$ cat config.mk
export PLATFORM = ihp-sg13g2
export DESIGN_NAME = csr_arbiter
export DESIGN_NICKNAME = d
export VERILOG_FILES = /design/src/rtl/csr_arbiter.sv
export SDC_FILE = /design/constraint.sdc
export NUM_CORES = 1
export LEC_CHECK = 0
export ABC_AREA = 1
export BUFFER_PORTS_ARGS = -buffer_cell sg13g2_buf_2
export CORE_MARGIN = 30
export CORE_UTILIZATION = 50
export CTS_CLUSTER_DIAMETER = 60
export DETAILED_ROUTE_END_ITERATION = 7
export GPL_TIMING_DRIVEN = 1
export MAX_ROUTING_LAYER = Metal4
export PLACE_DENSITY_LB_ADDON = 0.08
export SLEW_MARGIN = 0
export SYNTH_ARGS = -nofsm -noshare
export SYNTH_HDL_FRONTEND = slang
export SYNTH_SLANG_ARGS = --single-unit
$ cat constraint.sdc
create_clock -name sys_clk -period 1.5 [get_ports sys_clk]
set_input_delay 0.075 -clock sys_clk [delete_from_list [all_inputs] [get_ports sys_clk]]
set_output_delay 0.075 -clock sys_clk [all_outputs]
set_load 0.01 [all_outputs]
$ cat src/rtl/csr_arbiter.sv
`default_nettype none
// ============================================================================
// Module      : csr_arbiter
// Description : Round-robin arbiter that muxes n_masters requesters onto one
//               CSR bus; each transaction takes four cycles.
// Revision    : 1.0
// ============================================================================

module csr_arbiter #(
    parameter int n_masters = 2
) (
    input  logic                    sys_clk,
    input  logic                    sys_rst_n,
    input  logic [n_masters-1:0]    m_stb,
    input  logic [n_masters-1:0]    m_we,
    input  logic [14*n_masters-1:0] m_adr,
    input  logic [8*n_masters-1:0]  m_dat_w,
    output logic [n_masters-1:0]    m_ack,
    output logic [7:0]              m_dat_r,
    output logic [13:0]             csr_adr,
    output logic                    csr_we,
    output logic [7:0]              csr_dat_w,
    input  logic [7:0]              csr_dat_r
);

    localparam int c_gw = (n_masters > 1) ? $clog2(n_masters) : 1;

    typedef enum logic [1:0] {
        S_IDLE   = 2'd0,
        S_ACCESS = 2'd1,
        S_READ   = 2'd2,
        S_ACK    = 2'd3
    } state_t;

    state_t          r_state;
    state_t          w_state_next;
    logic [c_gw-1:0] r_grant;
    logic [c_gw-1:0] r_last;
    logic [c_gw-1:0] w_winner;
    logic            w_hit;
    logic            w_start;
    logic [13:0]     w_adr_sel;
    logic [7:0]      w_dat_sel;
    logic            w_we_sel;

    assign w_start = (r_state == S_IDLE) && (|m_stb);

    // Walk from the farthest candidate to the nearest so the nearest requester
    // after the last grant ends up as the winner.
    always_comb begin
        w_winner = r_last;
        w_hit    = 1'b0;
        for (int k = n_masters; k >= 1; k--) begin
            w_hit = 1'(m_stb >> ((int'(r_last) + k) % n_masters));
            if (w_hit) begin
                w_winner = c_gw'((int'(r_last) + k) % n_masters);
            end
        end
    end

    assign w_adr_sel = 14'(m_adr >> (14 * int'(w_winner)));
    assign w_dat_sel = 8'(m_dat_w >> (8 * int'(w_winner)));
    assign w_we_sel  = 1'(m_we >> w_winner);

    always_ff @(posedge sys_clk or negedge sys_rst_n) begin
        if (!sys_rst_n) begin
            r_state <= S_IDLE;
        end else begin
            r_state <= w_state_next;
        end
    end

    always_comb begin
        w_state_next = r_state;
        case (r_state)
            S_IDLE:   if (|m_stb) w_state_next = S_ACCESS;
            S_ACCESS: w_state_next = S_READ;
            S_READ:   w_state_next = S_ACK;
            S_ACK:    w_state_next = S_IDLE;
            default:  w_state_next = S_IDLE;
        endcase
    end

    always_ff @(posedge sys_clk or negedge sys_rst_n) begin
        if (!sys_rst_n) begin
            r_grant   <= '0;
            r_last    <= c_gw'(n_masters - 1);
            m_ack     <= '0;
            m_dat_r   <= '0;
            csr_adr   <= '0;
            csr_we    <= 1'b0;
            csr_dat_w <= '0;
        end else begin
            m_ack  <= '0;
            csr_we <= 1'b0;
            case (r_state)
                S_IDLE: begin
                    if (w_start) begin
                        r_grant   <= w_winner;
                        r_last    <= w_winner;
                        csr_adr   <= w_adr_sel;
                        csr_we    <= w_we_sel;
                        csr_dat_w <= w_dat_sel;
                    end
                end
                S_READ: begin
                    // The slave registers its read data, so it is valid here.
                    m_dat_r <= csr_dat_r;
                    m_ack   <= n_masters'(1) << r_grant;
                end
                S_ACK: begin
                    csr_adr   <= '0;
                    csr_dat_w <= '0;
                end
                default: ;
            endcase
        end
    end

endmodule

`default_nettype wire

---- After elaboration in Yosys (flattened, before gate mapping) ----
Cells that the tools add are included.
storage, ports and cells
  flip-flop bits (word level) ............. 37
  input bits .............................. 58
  output and inout bits ................... 33
cells by class
  $add $sub $neg .......................... 2
  $mul .................................... 1
  eq/ne operators ......................... 5
  shift-type cells ........................ 6
  muxes and demuxes ....................... 11
  bitwise gates (word level) .............. 2
  reduce and logical (&&, ||, !) cells .... 6
operator list
  cell                                                   count
  right shift 2 x 32 -> 1 bit                            2
  one-hot mux 14 bit (2 select lines)                    1
  right shift 28 x 5 -> 14 bit                           1
  one-hot mux 8 bit (2 select lines)                     1
  right shift 16 x 4 -> 8 bit                            1
  2-to-1 mux 14 bit                                      1
  2-to-1 mux 8 bit                                       1
  one-hot mux 2 bit (4 select lines)                     1
  == test 2 bit, second input constant                   2
  multiplier 3 x 1 -> 4 bit, first input constant        1
  2-to-1 mux 1 bit                                       4
  2-to-1 mux 2 bit                                       2
  AND reduction 2 bit                                    2
  adder 1 bit, second input constant                     2
  AND 1 bit, first input constant                        2
  == test 2 x 1 -> 1 bit, second input constant          1
  logical NOT 2 bit                                      1
  inequality test 2 x 1 -> 1 bit, second input constant  1
  inequality test 2 bit, second input constant           1
  nonzero test 2 bit                                     1
  OR reduction 2 bit                                     1
  << shifter 1 x 1 -> 2 bit, first input constant        1
  right shift 2 x 1 -> 1 bit                             1
  logical AND 1 bit                                      1

---- Longest topological paths before layout ----
Gate-level depths: netlist of run 1.
  word-level depth ........................ 9
  mapped depth ............................ 7

---- Least setup slack after synthesis of run 1 ----
OpenSTA, ideal clock, no wires.
  path type ............................... register to register
  from .................................... register r_state[0]
  to ...................................... register csr_dat_w[1]
  library setup time ...................... 0.121 ns
  arrival time ............................ 0.734 ns
  required time ........................... 1.379 ns
  path slack .............................. 0.645 ns
  stages on the path, launching flop included .. 7
  period minus slack after synthesis ...... 0.855 ns
  cell sequence ........................... dfrbpq_1 > nor2_2 > nand2_2 > nor2_2 > buf_8 > nand2_1 > nand3_1
on the way
  word-level cells in the longest chain between the ends .. 4
ends and longest elaborated chain
  item                             RTL line  text
  from (decl)                      35        state_t r_state;
  from (signal assigned)           69        r_state <= w_state_next;
  logical NOT 2 bit                46, 96
  logical AND 1 bit                46        assign w_start = (r_state == S_IDLE) && (|m_stb);
  inequality test 2 bit (no line)  -
  AND reduction 2 bit (no line)    -
  to (signal assigned)             103       csr_dat_w <= w_dat_sel;
  to (decl)                        22        output logic [7:0] csr_dat_w,
Parallel ways exist; a longest one is shown, timed or not.
A chain may end at the register's enable or synchronous reset.

---- Worst setup path in the final report of run 1 ----
  from .................................... register r_state[0]
  to ...................................... register csr_dat_w[5]
Same word-level chain as after synthesis.

==> results.md, run 1 <==
* Fin crit period at 1.060 ns
* Vias after detailed routing at 1580
* N_diodes at 0
* PD cells at 866.4 nW/µm²
* Fill cell count at 313
* Footprint of the multi-input gates at 1101 µm²
* Initial antenna violation count at 0
* Most common cell in the netlist: nand3_1
* HPWL Detailed at 7059 µm
* Max Cap Viol at 0
* Layout net count at 343
* DR WL/cell at 29.17 µm
* Clock buffer depth at 2
* Die Ht at 138.0 µm
* Total number of H-tree levels at 3
* Peak VDD IR at 7412 µV
* Post-Layout Cell Count at 286
* Metal3 wire len at 3844 µm
* Post-synth top area cell: dfrbpq_1
* Final Slew Violations at 0
* CTS sink cnt at 37
* Leakage at 131.8 nW
* WS Path Type: register to register
* # hold bufs at CTS at 0
* Area Growth Syn to Fin at 33.79%
* Total congestion overflow at 0
* Worst Skew at 0.003944 ns
* Drt drc at 0
* RSZ-0062 raised after global routing: false
* Final hold violations at 0
* Finish-stage setup viols at 0
* Crit path required time at 1.59 ns
* Via density at 5.524
* Tapcells inserted at 0
* Crit-path max FO at 8
* Area share of the largest cell type after synthesis at 59.64%
* Slew HR at 90.56%
* Starting density of the core at 52.02%
* Setup crit start: r_state[0]
* Buffers on Ports at 90
* Mapped Cells at 173
* Number of distinct library cells after synthesis at 13
* Measured slew at the worst slew-check pin at 0.2366 ns
* Crit start category: register
* Synth Net Count at 231
* Top FF cell, synth: dfrbpq_1
* CTS root buffer: buf_4
* Critical R2R Launch: r_state[0]
* WL Metal4 at 211 µm
* Max-fanout violation count at 0
* CORE AREA at 5842 µm²
* DP Area at 3919 µm²
* Register area share after synthesis at 59.64%
* Setup TNS at 0 ns
* Post-route cell area at 4066 µm²
* Hold Startpoint: m_we[1]
* Yosys synthesis warning count at 1
* Run status: complete, no violations
* Ports at 91
* Metal2 wire length at 4289 µm
* Die width at 138.0 µm
* Vias in the first global route at 1720
* Drt pass-1 iters at 5
* Worst min-delay path class: primary input to register
* Sequential cell area at 1813 µm²
* Worst-Skew Late Latency at 0.21 ns
* Standard-cell row count at 20
* Final Routed Wirelength at 8344 µm
* CP Capture Type: register
* Worst endpoint data arrival time at 1.15 ns
* Maximum number of pins on one net before global-route repair at 9
* Die area at 19030 µm²
* Fraction of layout cells with a size suffix above 1 at 36.71%
* First-pass GRT wire length at 12250 µm
* Max Fclk at 943.2 MHz
* Gr usage total at 8.181%
* Iteration-0 DRC Markers at 59
* Routability congestion estimate from global placement at 0.7080
* ANT nets after route at 0
* CTS Buf Count at 9
* Placed instance count at 274
* CTS tree: built
* Mapped Area at 3039 µm²
* Period utilization at 70.68%
* Post-synthesis register bit count at 37
* CTS clk-pin slew, worst paths at 0.04 ns
* Synth Area per Inst at 17.57 µm²
* Synth top cells by count: nand3_1 (66), dfrbpq_1 (37), nand2_1 (31)
* Top area cells in the synthesized netlist: dfrbpq_1 (60%), nand3_1 (20%), nand2_1 (7.4%), mux2_1 (4.8%), buf_1 (1.9%)
* Hold slack at 0.03716 ns
* Setup bufs post-CTS at 0
* CTS resizes at 0
per-layer routing:
| metal | vias up | share of wire (%) | global-route usage (%) |
|---|---|---|---|
| Metal1 | 847 | - | - |
| Metal2 | 684 | 51 | 14.58 |
| Metal3 | 49 | 46 | 9.565 |
| Metal4 | 0 | 2.5 | 0 |
| Metal5 | - | 0 | - |
sequential cells by signal, indices dropped and copies added (netlist names):
name       flops
m_dat_r        8
csr_adr       14
csr_we         1
r_state        2
r_last         1
m_ack          2
csr_dat_w      8
r_grant        1
where the power goes:
group / switching (mW) / internal [mW]
combinational: 0.601 / 0.487
sequential: 0.120 / 1.87
clock: 0.217 / 0.226
cell families after synthesis:
logic type | count (synthesis) | share of synthesized area (%)
buf+inv | 17 | 4.119
simple gates | 107 | 30.27
mux | 8 | 4.776
compound gates | 4 | 1.194
flops | 37 | 59.64
worst paths after layout:
path | to | slack [ns] | depth (start not counted)
worst min-delay path | csr_we | 0.04 | 3
worst max register to register | csr_dat_w[5] | 0.44 | 6
min in group asynchronous | m_dat_r[1] | 0.09 | 1
worst max-delay path | csr_dat_w[5] | 0.44 | 6
max in group asynchronous | csr_adr[2] | 1.10 | 2
worst min register to register | m_ack[0] | 0.25 | 1
area by class of cell:
type,count,area share (%)
Inverter,8,1.071
Multi-Input combinational cell,119,27.09
Timing Repair Buffer,110,23.65
Clock inverter,3,0.4016
Sequential cell,37,44.58
Clock buffer,9,3.213
metrics by stage:
stage / utilization, % / power, mW / setup WS, ns
finish: 69.60 / 3.523 / 0.4397
global route: 69.60 / 3.721 / 0.3284
CTS: 69.60 / 3.561 / 0.4414
detailed placement: 67.08 / 3.119 / 0.4578
global placement: 67.08 / 3.094 / 0.5024
floorplan: - / 2.602 / 0.6455
worst max-delay path, stage by stage, from the launching register on:
cell,delay [ns]
dfrbpq_1,0.20
nor2_2,0.11
nand2_2,0.13
buf_1,0.18
buf_1,0.18
nand3_1,0.06
nand3_1,0.08
layout by cell type, fill, tap and decap left out, types with 2 or more instances in the layout:
master,Yosys,layout
buf_2,0,90
nand3_1,66,66
dfrbpq_1,37,37
nand2_1,31,31
buf_1,8,20
inv_1,8,11
buf_4,0,9
mux2_1,8,8
nor2_2,4,4
nor2_1,3,3
a21oi_1,3,3
nand2_2,2,2
Power figures use the tool's default switching activity.
==> run 2, diff against run 1 <==
--- a/config.mk
+++ b/config.mk
@@ -8,7 +8,7 @@
 export ABC_AREA = 1
 export BUFFER_PORTS_ARGS = -buffer_cell sg13g2_buf_2
 export CORE_MARGIN = 30
-export CORE_UTILIZATION = 50
+export CORE_UTILIZATION = 47
 export CTS_CLUSTER_DIAMETER = 60
 export DETAILED_ROUTE_END_ITERATION = 7
 export GPL_TIMING_DRIVEN = 1
==> constraint.sdc (replaced) <==
create_clock -name sys_clk -period 1 [get_ports sys_clk]
set_input_delay 0.05 -clock sys_clk [delete_from_list [all_inputs] [get_ports sys_clk]]
set_output_delay 0.05 -clock sys_clk [all_outputs]
set_load 0.01 [all_outputs]
==> run 2 against run 1 <==
- register-to-register slack worse by 0.35 ns
- count of clock-buffer cells in the layout unchanged
- flip-flop and latch count unchanged
- sequential power grew 49%
- combinational power is 58% higher
- critical path type unchanged
==> results.md, run 2 (synthesis results as in run 1) <==
* Period utilization at 91.23% (+21 points)
* N_diodes at 0 (unchanged)
* Measured slew at the worst slew-check pin at 0.2172 ns (-0.01934 ns)
* Via density at 5.150 (-6.8%)
* Starting density of the core at 47.76% (-4.3 points)
* CTS tree: built
* Setup TNS at 0 ns (unchanged)
* Commonest non-fill, non-tap cell in the layout: buf_2
* CP max stage cell: dfrbpq_1
* Run status: complete, no violations
* WS Path Type: register to register
* CP delay by family, top: simple AND/OR/NAND/NOR gates
* Total congestion overflow at 0 (unchanged)
* Iteration-0 DRC Markers at 41 (-31%)
* Max-fanout violation count at 0 (unchanged)
* Worst endpoint data arrival time at 1.02 ns (-0.13 ns)
* Max reg flops at 14 (unchanged)
* Gr usage total at 8.028% (-0.15 points)
* HPWL Detailed at 6897 µm (-2.3%)
* Final hold violations at 0 (unchanged)
* Sequential cell area at 1813 µm² (unchanged)
* FF-to-FF End: csr_adr[0]
* Worst Skew at 0.003644 ns (-0.0002999 ns)
* CTS Buf Count at 9 (unchanged)
* Total stage count of the critical path at 6 (unchanged)
* PD cells at 1244 nW/µm² (+44%)
* Clock buffer depth at 2 (unchanged)
* Die area at 19720 µm² (+3.6%)
* Fin crit period at 0.9123 ns (-0.1480 ns)
* Setup crit end: csr_adr[0]
* Crit-path max FO at 6 (-2)
* Footprint of the multi-input gates at 1101 µm² (unchanged)
* Critical R2R Launch: r_state[1]
* CP cell instances: nor2_2 > nand2_2 > buf_1 > buf_1 > nand3_1 > nand3_1
* Vias after detailed routing at 1550 (-1.9%)
* Final Slew Violations at 0 (unchanged)
* Crit path required time at 1.10 ns (-0.49 ns)
* DR WL/cell at 27.43 µm (-6.0%)
* Metal2 wire length at 4534 µm (+5.7%)
* Fill cell count at 331 (+5.8%)
* Tapcells inserted at 0 (unchanged)
* Area Growth Syn to Fin at 41.61%
* Slew HR at 91.34% (+0.77 points)
* Metal3 wire len at 3666 µm (-4.6%)
* Routability congestion estimate from global placement at 0.6871 (-3.0%)
* Initial antenna violation count at 0 (unchanged)
* Setup crit start: r_state[1]
* Drt drc at 0 (unchanged)
* Final Routed Wirelength at 8256 µm (-1.1%)
* Die Ht at 140.4 µm (+1.8%)
* Ports at 91 (unchanged)
* Most frequent cells in the layout: buf_2 (98), nand3_1 (66), dfrbpq_1 (37)
* Peak VDD IR at 8692 µV (+17%)
* Vias in the first global route at 1707 (-0.76%)
* Max Cap Viol at 0 (unchanged)
* CP Capture Type: register
* Total number of H-tree levels at 3 (unchanged)
* CTS clk-pin slew, worst paths at 0.04 ns (about the same)
* Leakage at 156.9 nW (+19%)
* Worst min-delay path class: primary input to register
* Die width at 140.4 µm (+1.8%)
* RSZ-0062 raised after global routing: false
* First-pass GRT wire length at 12190 µm (-0.53%)
* CTS root buffer: buf_4
* Fraction of layout cells with a size suffix above 1 at 38.21% (+1.5 points)
* Buffers on Ports at 90 (unchanged)
* Crit start category: register
* Total power at 5.354 mW (+52%)
* Worst path max stage delay at 0.20 ns (about the same)
* Reg2Reg Depth at 6 (unchanged)
* Max Fclk at 1096 MHz (+16%)
* WL Metal4 at 55 µm (-74%)
* Drt pass-1 iters at 4 (-1)
* CTS sink cnt at 37 (unchanged)
* Layout net count at 358 (+4.4%)
* ANT nets after route at 0 (unchanged)
* Maximum number of pins on one net before global-route repair at 9 (unchanged)
* Largest regs: csr_adr (14), csr_dat_w (8), m_dat_r (8)
* CP bufs+invs at 2 (unchanged)
* Finish-stage setup viols at 0 (unchanged)
* Worst-Skew Late Latency at 0.22 ns (about the same)
* R2R setup slack at 0.09 ns (-0.35 ns)
* Most flop-heavy register: csr_adr
* Standard-cell row count at 21 (+5.0%)
* CORE AREA at 6363 µm² (+8.9%)
## run 2: changes by cell type in the layout (fill, tap and decap cells not counted), sizes merged
cell,previous run,this run
dlygate4sd3,0,9
buf,119,125
## run 2: stage by stage
step                utilization (%)  cell area (µm²)  setup slack [ns]  hold slack, ns  instances
floorplan                         -             3039            0.1455          0.1470        173
global placement              62.73             3992           0.06054          0.2164        278
detailed placement            62.73             3992           0.05014          0.2189        278
CTS                           66.32             4220           0.03406       0.0004659        295
global route                  67.64             4304           0.01157        0.005823        301
finish                        67.64             4304           0.08773         0.01007        301
## run 2: worst min-delay path by stage
stage                     cells past startpoint           end  slack [ns]        from
after floorplan                               0    csr_adr[0]        0.15   sys_rst_n
after global placement                        3        csr_we        0.22     m_we[1]
after detailed placement                      3        csr_we        0.22     m_we[1]
after CTS                                     3    csr_adr[5]      0.0005   m_adr[19]
after global routing                          3   csr_adr[13]       0.006   m_adr[27]
final                                         3  csr_dat_w[3]        0.01  m_dat_w[3]
## run 2: report_power, final
part           internal, mW  switching (mW)
combinational         0.824           0.898
sequential             2.81           0.165
clock                 0.338           0.321
total                  3.97            1.38
## run 2: worst register-to-register path, stage delays in order, from the launching register on
cell and delay [ns]:
dfrbpq_1 0.20, nor2_2 0.10, nand2_2 0.11, buf_1 0.14, buf_1 0.13, nand3_1 0.05, nand3_1 0.07
## run 2: final cells by class
type | count | area share [%]
Inverter | 8 | 1.012
Multi-Input combinational cell | 119 | 25.59
Clock inverter | 3 | 0.3794
Timing Repair Buffer | 125 | 27.87
Sequential cell | 37 | 42.12
Clock buffer | 9 | 3.035
## run 2: what timing repair did
action                                  CTS  global route
hold buffers                              5             4
gates resized for setup                   0             1
endpoints found under the setup margin    0            15
setup buffers                             0             2
hold endpoints to repair                  4             4
## run 2: per-layer routing
layer	vias up	share of wire, %	track usage (%)
Metal5	-	0	-
Metal4	0	0.67	0
Metal3	10	44	9.470
Metal2	662	55	14.19
Metal1	878	-	-
==> run 3, diff against run 2 <==
--- a/config.mk
+++ b/config.mk
@@ -5,10 +5,9 @@
 export SDC_FILE = /design/constraint.sdc
 export NUM_CORES = 1
 export LEC_CHECK = 0
-export ABC_AREA = 1
 export BUFFER_PORTS_ARGS = -buffer_cell sg13g2_buf_2
 export CORE_MARGIN = 30
-export CORE_UTILIZATION = 47
+export CORE_UTILIZATION = 46
 export CTS_CLUSTER_DIAMETER = 60
 export DETAILED_ROUTE_END_ITERATION = 7
 export GPL_TIMING_DRIVEN = 1
==> run 3 against run 2 <==
- worst setup slack worse by 0.039 ns
- non-clock buffer count down 5
- die area down 2.3%
- core utilization up 0.74 points
- maximum frequency down 4.1%
- clock skew about the same
- register-to-register slack worse by 0.04 ns
- critical endpoint is now csr_we
- combinational power down 3%
- total power up 0.90%
- wire length down 2.6%
- count of clock-buffer cells in the layout unchanged
- area after synthesis down 6.1%
==> results.md, run 3 <==
* Run status: complete, no violations
* Most flop-heavy register: csr_adr
* Top area cells in the synthesized netlist: dfrbpq_1 (64%), nand2_1 (12%), a22oi_1 (8.4%), mux2_1 (5.1%), buf_8 (3.3%)
* Die Ht at 138.8 µm (-1.2%)
* Most frequent cells in the layout: buf_2 (96), nand2_1 (46), dfrbpq_1 (36)
* Finish-stage setup viols at 0 (unchanged)
* Worst min-delay path class: primary input to register
* Worst Skew at 0.003275 ns (-0.0003687 ns)
* GRT Metal2 Usage at 13.35% (-0.84 points)
* Core Util, Final at 68.37% (+0.74 points)
* Worst slack, placed at -0.08161 ns (-0.1318 ns)
* CP max stage cell: dfrbpq_1
* Vias after detailed routing at 1381 (-11%)
* Fill cell count at 282 (-15%)
* Number of distinct library cells after synthesis at 18 (+5)
* Layout net count at 322 (-10%)
* Gr usage total at 7.716% (-0.31 points)
* Fraction of layout cells with a size suffix above 1 at 42.64% (+4.4 points)
* Final Routed Wirelength at 8045 µm (-2.6%)
* ANT nets after route at 0 (unchanged)
* Crit start category: register
* Worst-Skew Late Latency at 0.22 ns (about the same)
* Top FF cell, synth: dfrbpq_1
* Max Cap Viol at 0 (unchanged)
* WS Path Type: register to register
* Maximum number of pins on one net before global-route repair at 9 (unchanged)
* Peak VDD IR at 28220 µV (+220%)
* R2R setup slack at 0.05 ns (-0.04 ns)
* Drt pass-1 iters at 4 (unchanged)
* Yosys synthesis warning count at 1 (unchanged)
* Buffers on Ports at 90 (unchanged)
* Starting density of the core at 48.25% (+0.49 points)
* Sequential share of power at 57.0% (+1.5 points)
* Worst endpoint data arrival time at 1.06 ns (+0.04 ns)
* Max reg flops at 14 (unchanged)
* Area share of the largest cell type after synthesis at 63.53% (+3.9 points)
* WHS Path Cells at 3 (unchanged)
* Synth Net Count at 199 (-14%)
* Iteration-0 DRC Markers at 106 (+160%)
* Fin crit period at 0.9512 ns (+0.03898 ns)
* Switch Pwr at 1.345 mW (-2.9%)
* Hold Crit Endpoint: csr_adr[13]
* Crit-path max FO at 6 (unchanged)
* Mapped Cells at 141 (-18%)
* Vias in the first global route at 1492 (-13%)
* Commonest non-fill, non-tap cell in the layout: buf_2
* Max-fanout violation count at 0 (unchanged)
* Routability congestion estimate from global placement at 0.7116 (+3.6%)
* Period utilization at 95.12% (+3.9 points)
* Metal4 Track Usage GR at 0% (unchanged)
* Drt drc at 0 (unchanged)
* Total congestion overflow at 0 (unchanged)
* Final setup margin at 0.04875 ns (-0.03898 ns)
* Max Fclk at 1051 MHz (-4.1%)
* CTS sink cnt at 37 (unchanged)
* Gate power share at 30.7% (-1.5 points)
* Most common cell in the netlist: nand2_1
* CTS tree: built
* Largest regs: csr_adr (14), csr_dat_w (8), m_dat_r (8)
* CP Capture Type: register
* CORE AREA at 5915 µm² (-7.0%)
* Ports at 91 (unchanged)
* Measured slew at the worst slew-check pin at 0.2276 ns (+0.01036 ns)
* Critical R2R Launch: r_state[1]
* Slew HR at 90.92% (-0.41 points)
* PD cells at 1336 nW/µm² (+7.4%)
* Metal3 Resource Use GR at 9.335% (-0.14 points)
* Net Sw Frac at 24.89% (-0.96 points)
* Footprint of the multi-input gates at 912.6 µm² (-17%)
* CTS root buffer: buf_4
* Cell repeated most along the worst path: buf_1
* CTS clk-pin slew, worst paths at 0.04 ns (about the same)
* Sequential cell area at 1814 µm² (about the same)
* CP cell instances: or2_1 > nor3_2 > buf_1 > buf_1 > and2_1 > a21o_1
* Reg2Reg Depth at 6 (unchanged)
* Tapcells inserted at 0 (unchanged)
* Post-synth top area cell: dfrbpq_1
* First-pass GRT wire length at 11290 µm (-7.4%)
* Hold slack at 0.01743 ns (+0.007358 ns)
* Clock share of power at 12.3% (about the same)
* Mapped Area at 2854 µm² (-6.1%)
* Crit path required time at 1.10 ns (about the same)
* Final Slew Violations at 0 (unchanged)
* Standard-cell row count at 20 (-4.8%)
* CTS Buf Count at 9 (unchanged)
* Via density at 5.211 (+1.2%)
* Die width at 138.8 µm (-1.2%)
* Die area at 19260 µm² (-2.3%)
* Hold Startpoint: m_adr[13]
* Area Growth Syn to Fin at 41.70% (about the same)
* Synth Area per Inst at 20.24 µm² (+15%)
* Total power at 5.402 mW (+0.90%)
* Clock buffer depth at 2 (unchanged)
* Total number of H-tree levels at 3 (unchanged)
* GR peak layer: Metal2
* Final hold violations at 0 (unchanged)
* Initial antenna violation count at 0 (unchanged)
* Register area share after synthesis at 63.53% (+3.9 points)
* Int Power at 4.057 mW (+2.2%)
* Post-synthesis register bit count at 37 (unchanged)
* N_diodes at 0 (unchanged)
* Worst path max stage delay at 0.23 ns (+0.03 ns)
* FF-to-FF End: csr_we
* HPWL Detailed at 6615 µm (-4.1%)
* DR WL/cell at 30.36 µm (+11%)
* Leakage at 148.3 nW (-5.5%)
* Synth top cells by count: nand2_1 (46), dfrbpq_1 (37), a22oi_1 (22)
==> run 3: how the worst max path moves through the flow <==
stage,slack (ns),start,cells after the start,endpoint
floorplan,0.12,r_state[0],5,csr_adr[12]
global placement,0.007,r_state[0],5,csr_dat_w[0]
detailed placement,-0.08,r_state[0],5,csr_adr[9]
CTS,0.005,r_state[0],5,csr_adr[9]
global route,-0.009,r_state[1],6,csr_adr[0]
finish,0.05,r_state[1],6,csr_we
==> run 3: cell families after synthesis <==
logic type	after synthesis	synth area share, %
xor+xnor	1	0.5087
flops	37	63.53
compound gates	27	10.21
mux	8	5.087
simple gates	59	16.03
buf+inv	9	4.642
==> run 3: power by group through the flow <==
stage                     clock network (mW)  logic, mW  registers (mW)
final                                  0.665       1.66            3.08
after CTS                              0.685       1.64            3.07
after detailed placement                   0       1.62            3.09
after global placement                     0       1.56            3.07
after floorplan                            0      0.774            3.16
after global routing                   0.753       1.83            3.13
==> run 3: worst max-delay path, delay by kind of cell (launching register included) <==
| kind | cells | cell delay [ns] |
|---|---|---|
| simple gates | 3 | 0.35 |
| flops | 1 | 0.23 |
| buf+inv | 2 | 0.19 |
| compound gates | 1 | 0.06 |
==> run 3: repair_timing <==
action                     4_1_cts  5_1_grt
setup endpoints to repair       16       19
hold buffers                     0        8
hold endpoints to repair         0        8
gates resized for setup          3        5
pin swaps                        1        2
setup buffers                    2        3
==> run 3: layer usage <==
metal,vias up,wire length [µm],part of all wire [%]
Metal2,604,4303,53
Metal1,760,-,-
Metal4,0,78,0.97
Metal5,-,0,0
Metal3,17,3663,46
==> run 3: per-stage QoR <==
| stage | cell area [µm²] | TNS, ns | cells |
|---|---|---|---|
| after floorplan | 2854 | 0 | 141 |
| after global routing | 4044 | -0.03478 | 265 |
| after global placement | 3700 | 0 | 240 |
| after CTS | 3865 | 0 | 254 |
| final | 4044 | 0 | 265 |
| after detailed placement | 3700 | -1.035 | 240 |
==> run 3: area by class of cell <==
| cell class | instances | area share, % |
|---|---|---|
| repair buffers | 120 | 28.80 |
| flip-flops and latches | 37 | 44.86 |
| inverters | 1 | 0.1346 |
| clock buffers | 9 | 3.230 |
| clock inverters | 3 | 0.4038 |
| multi-input cells | 95 | 22.57 |
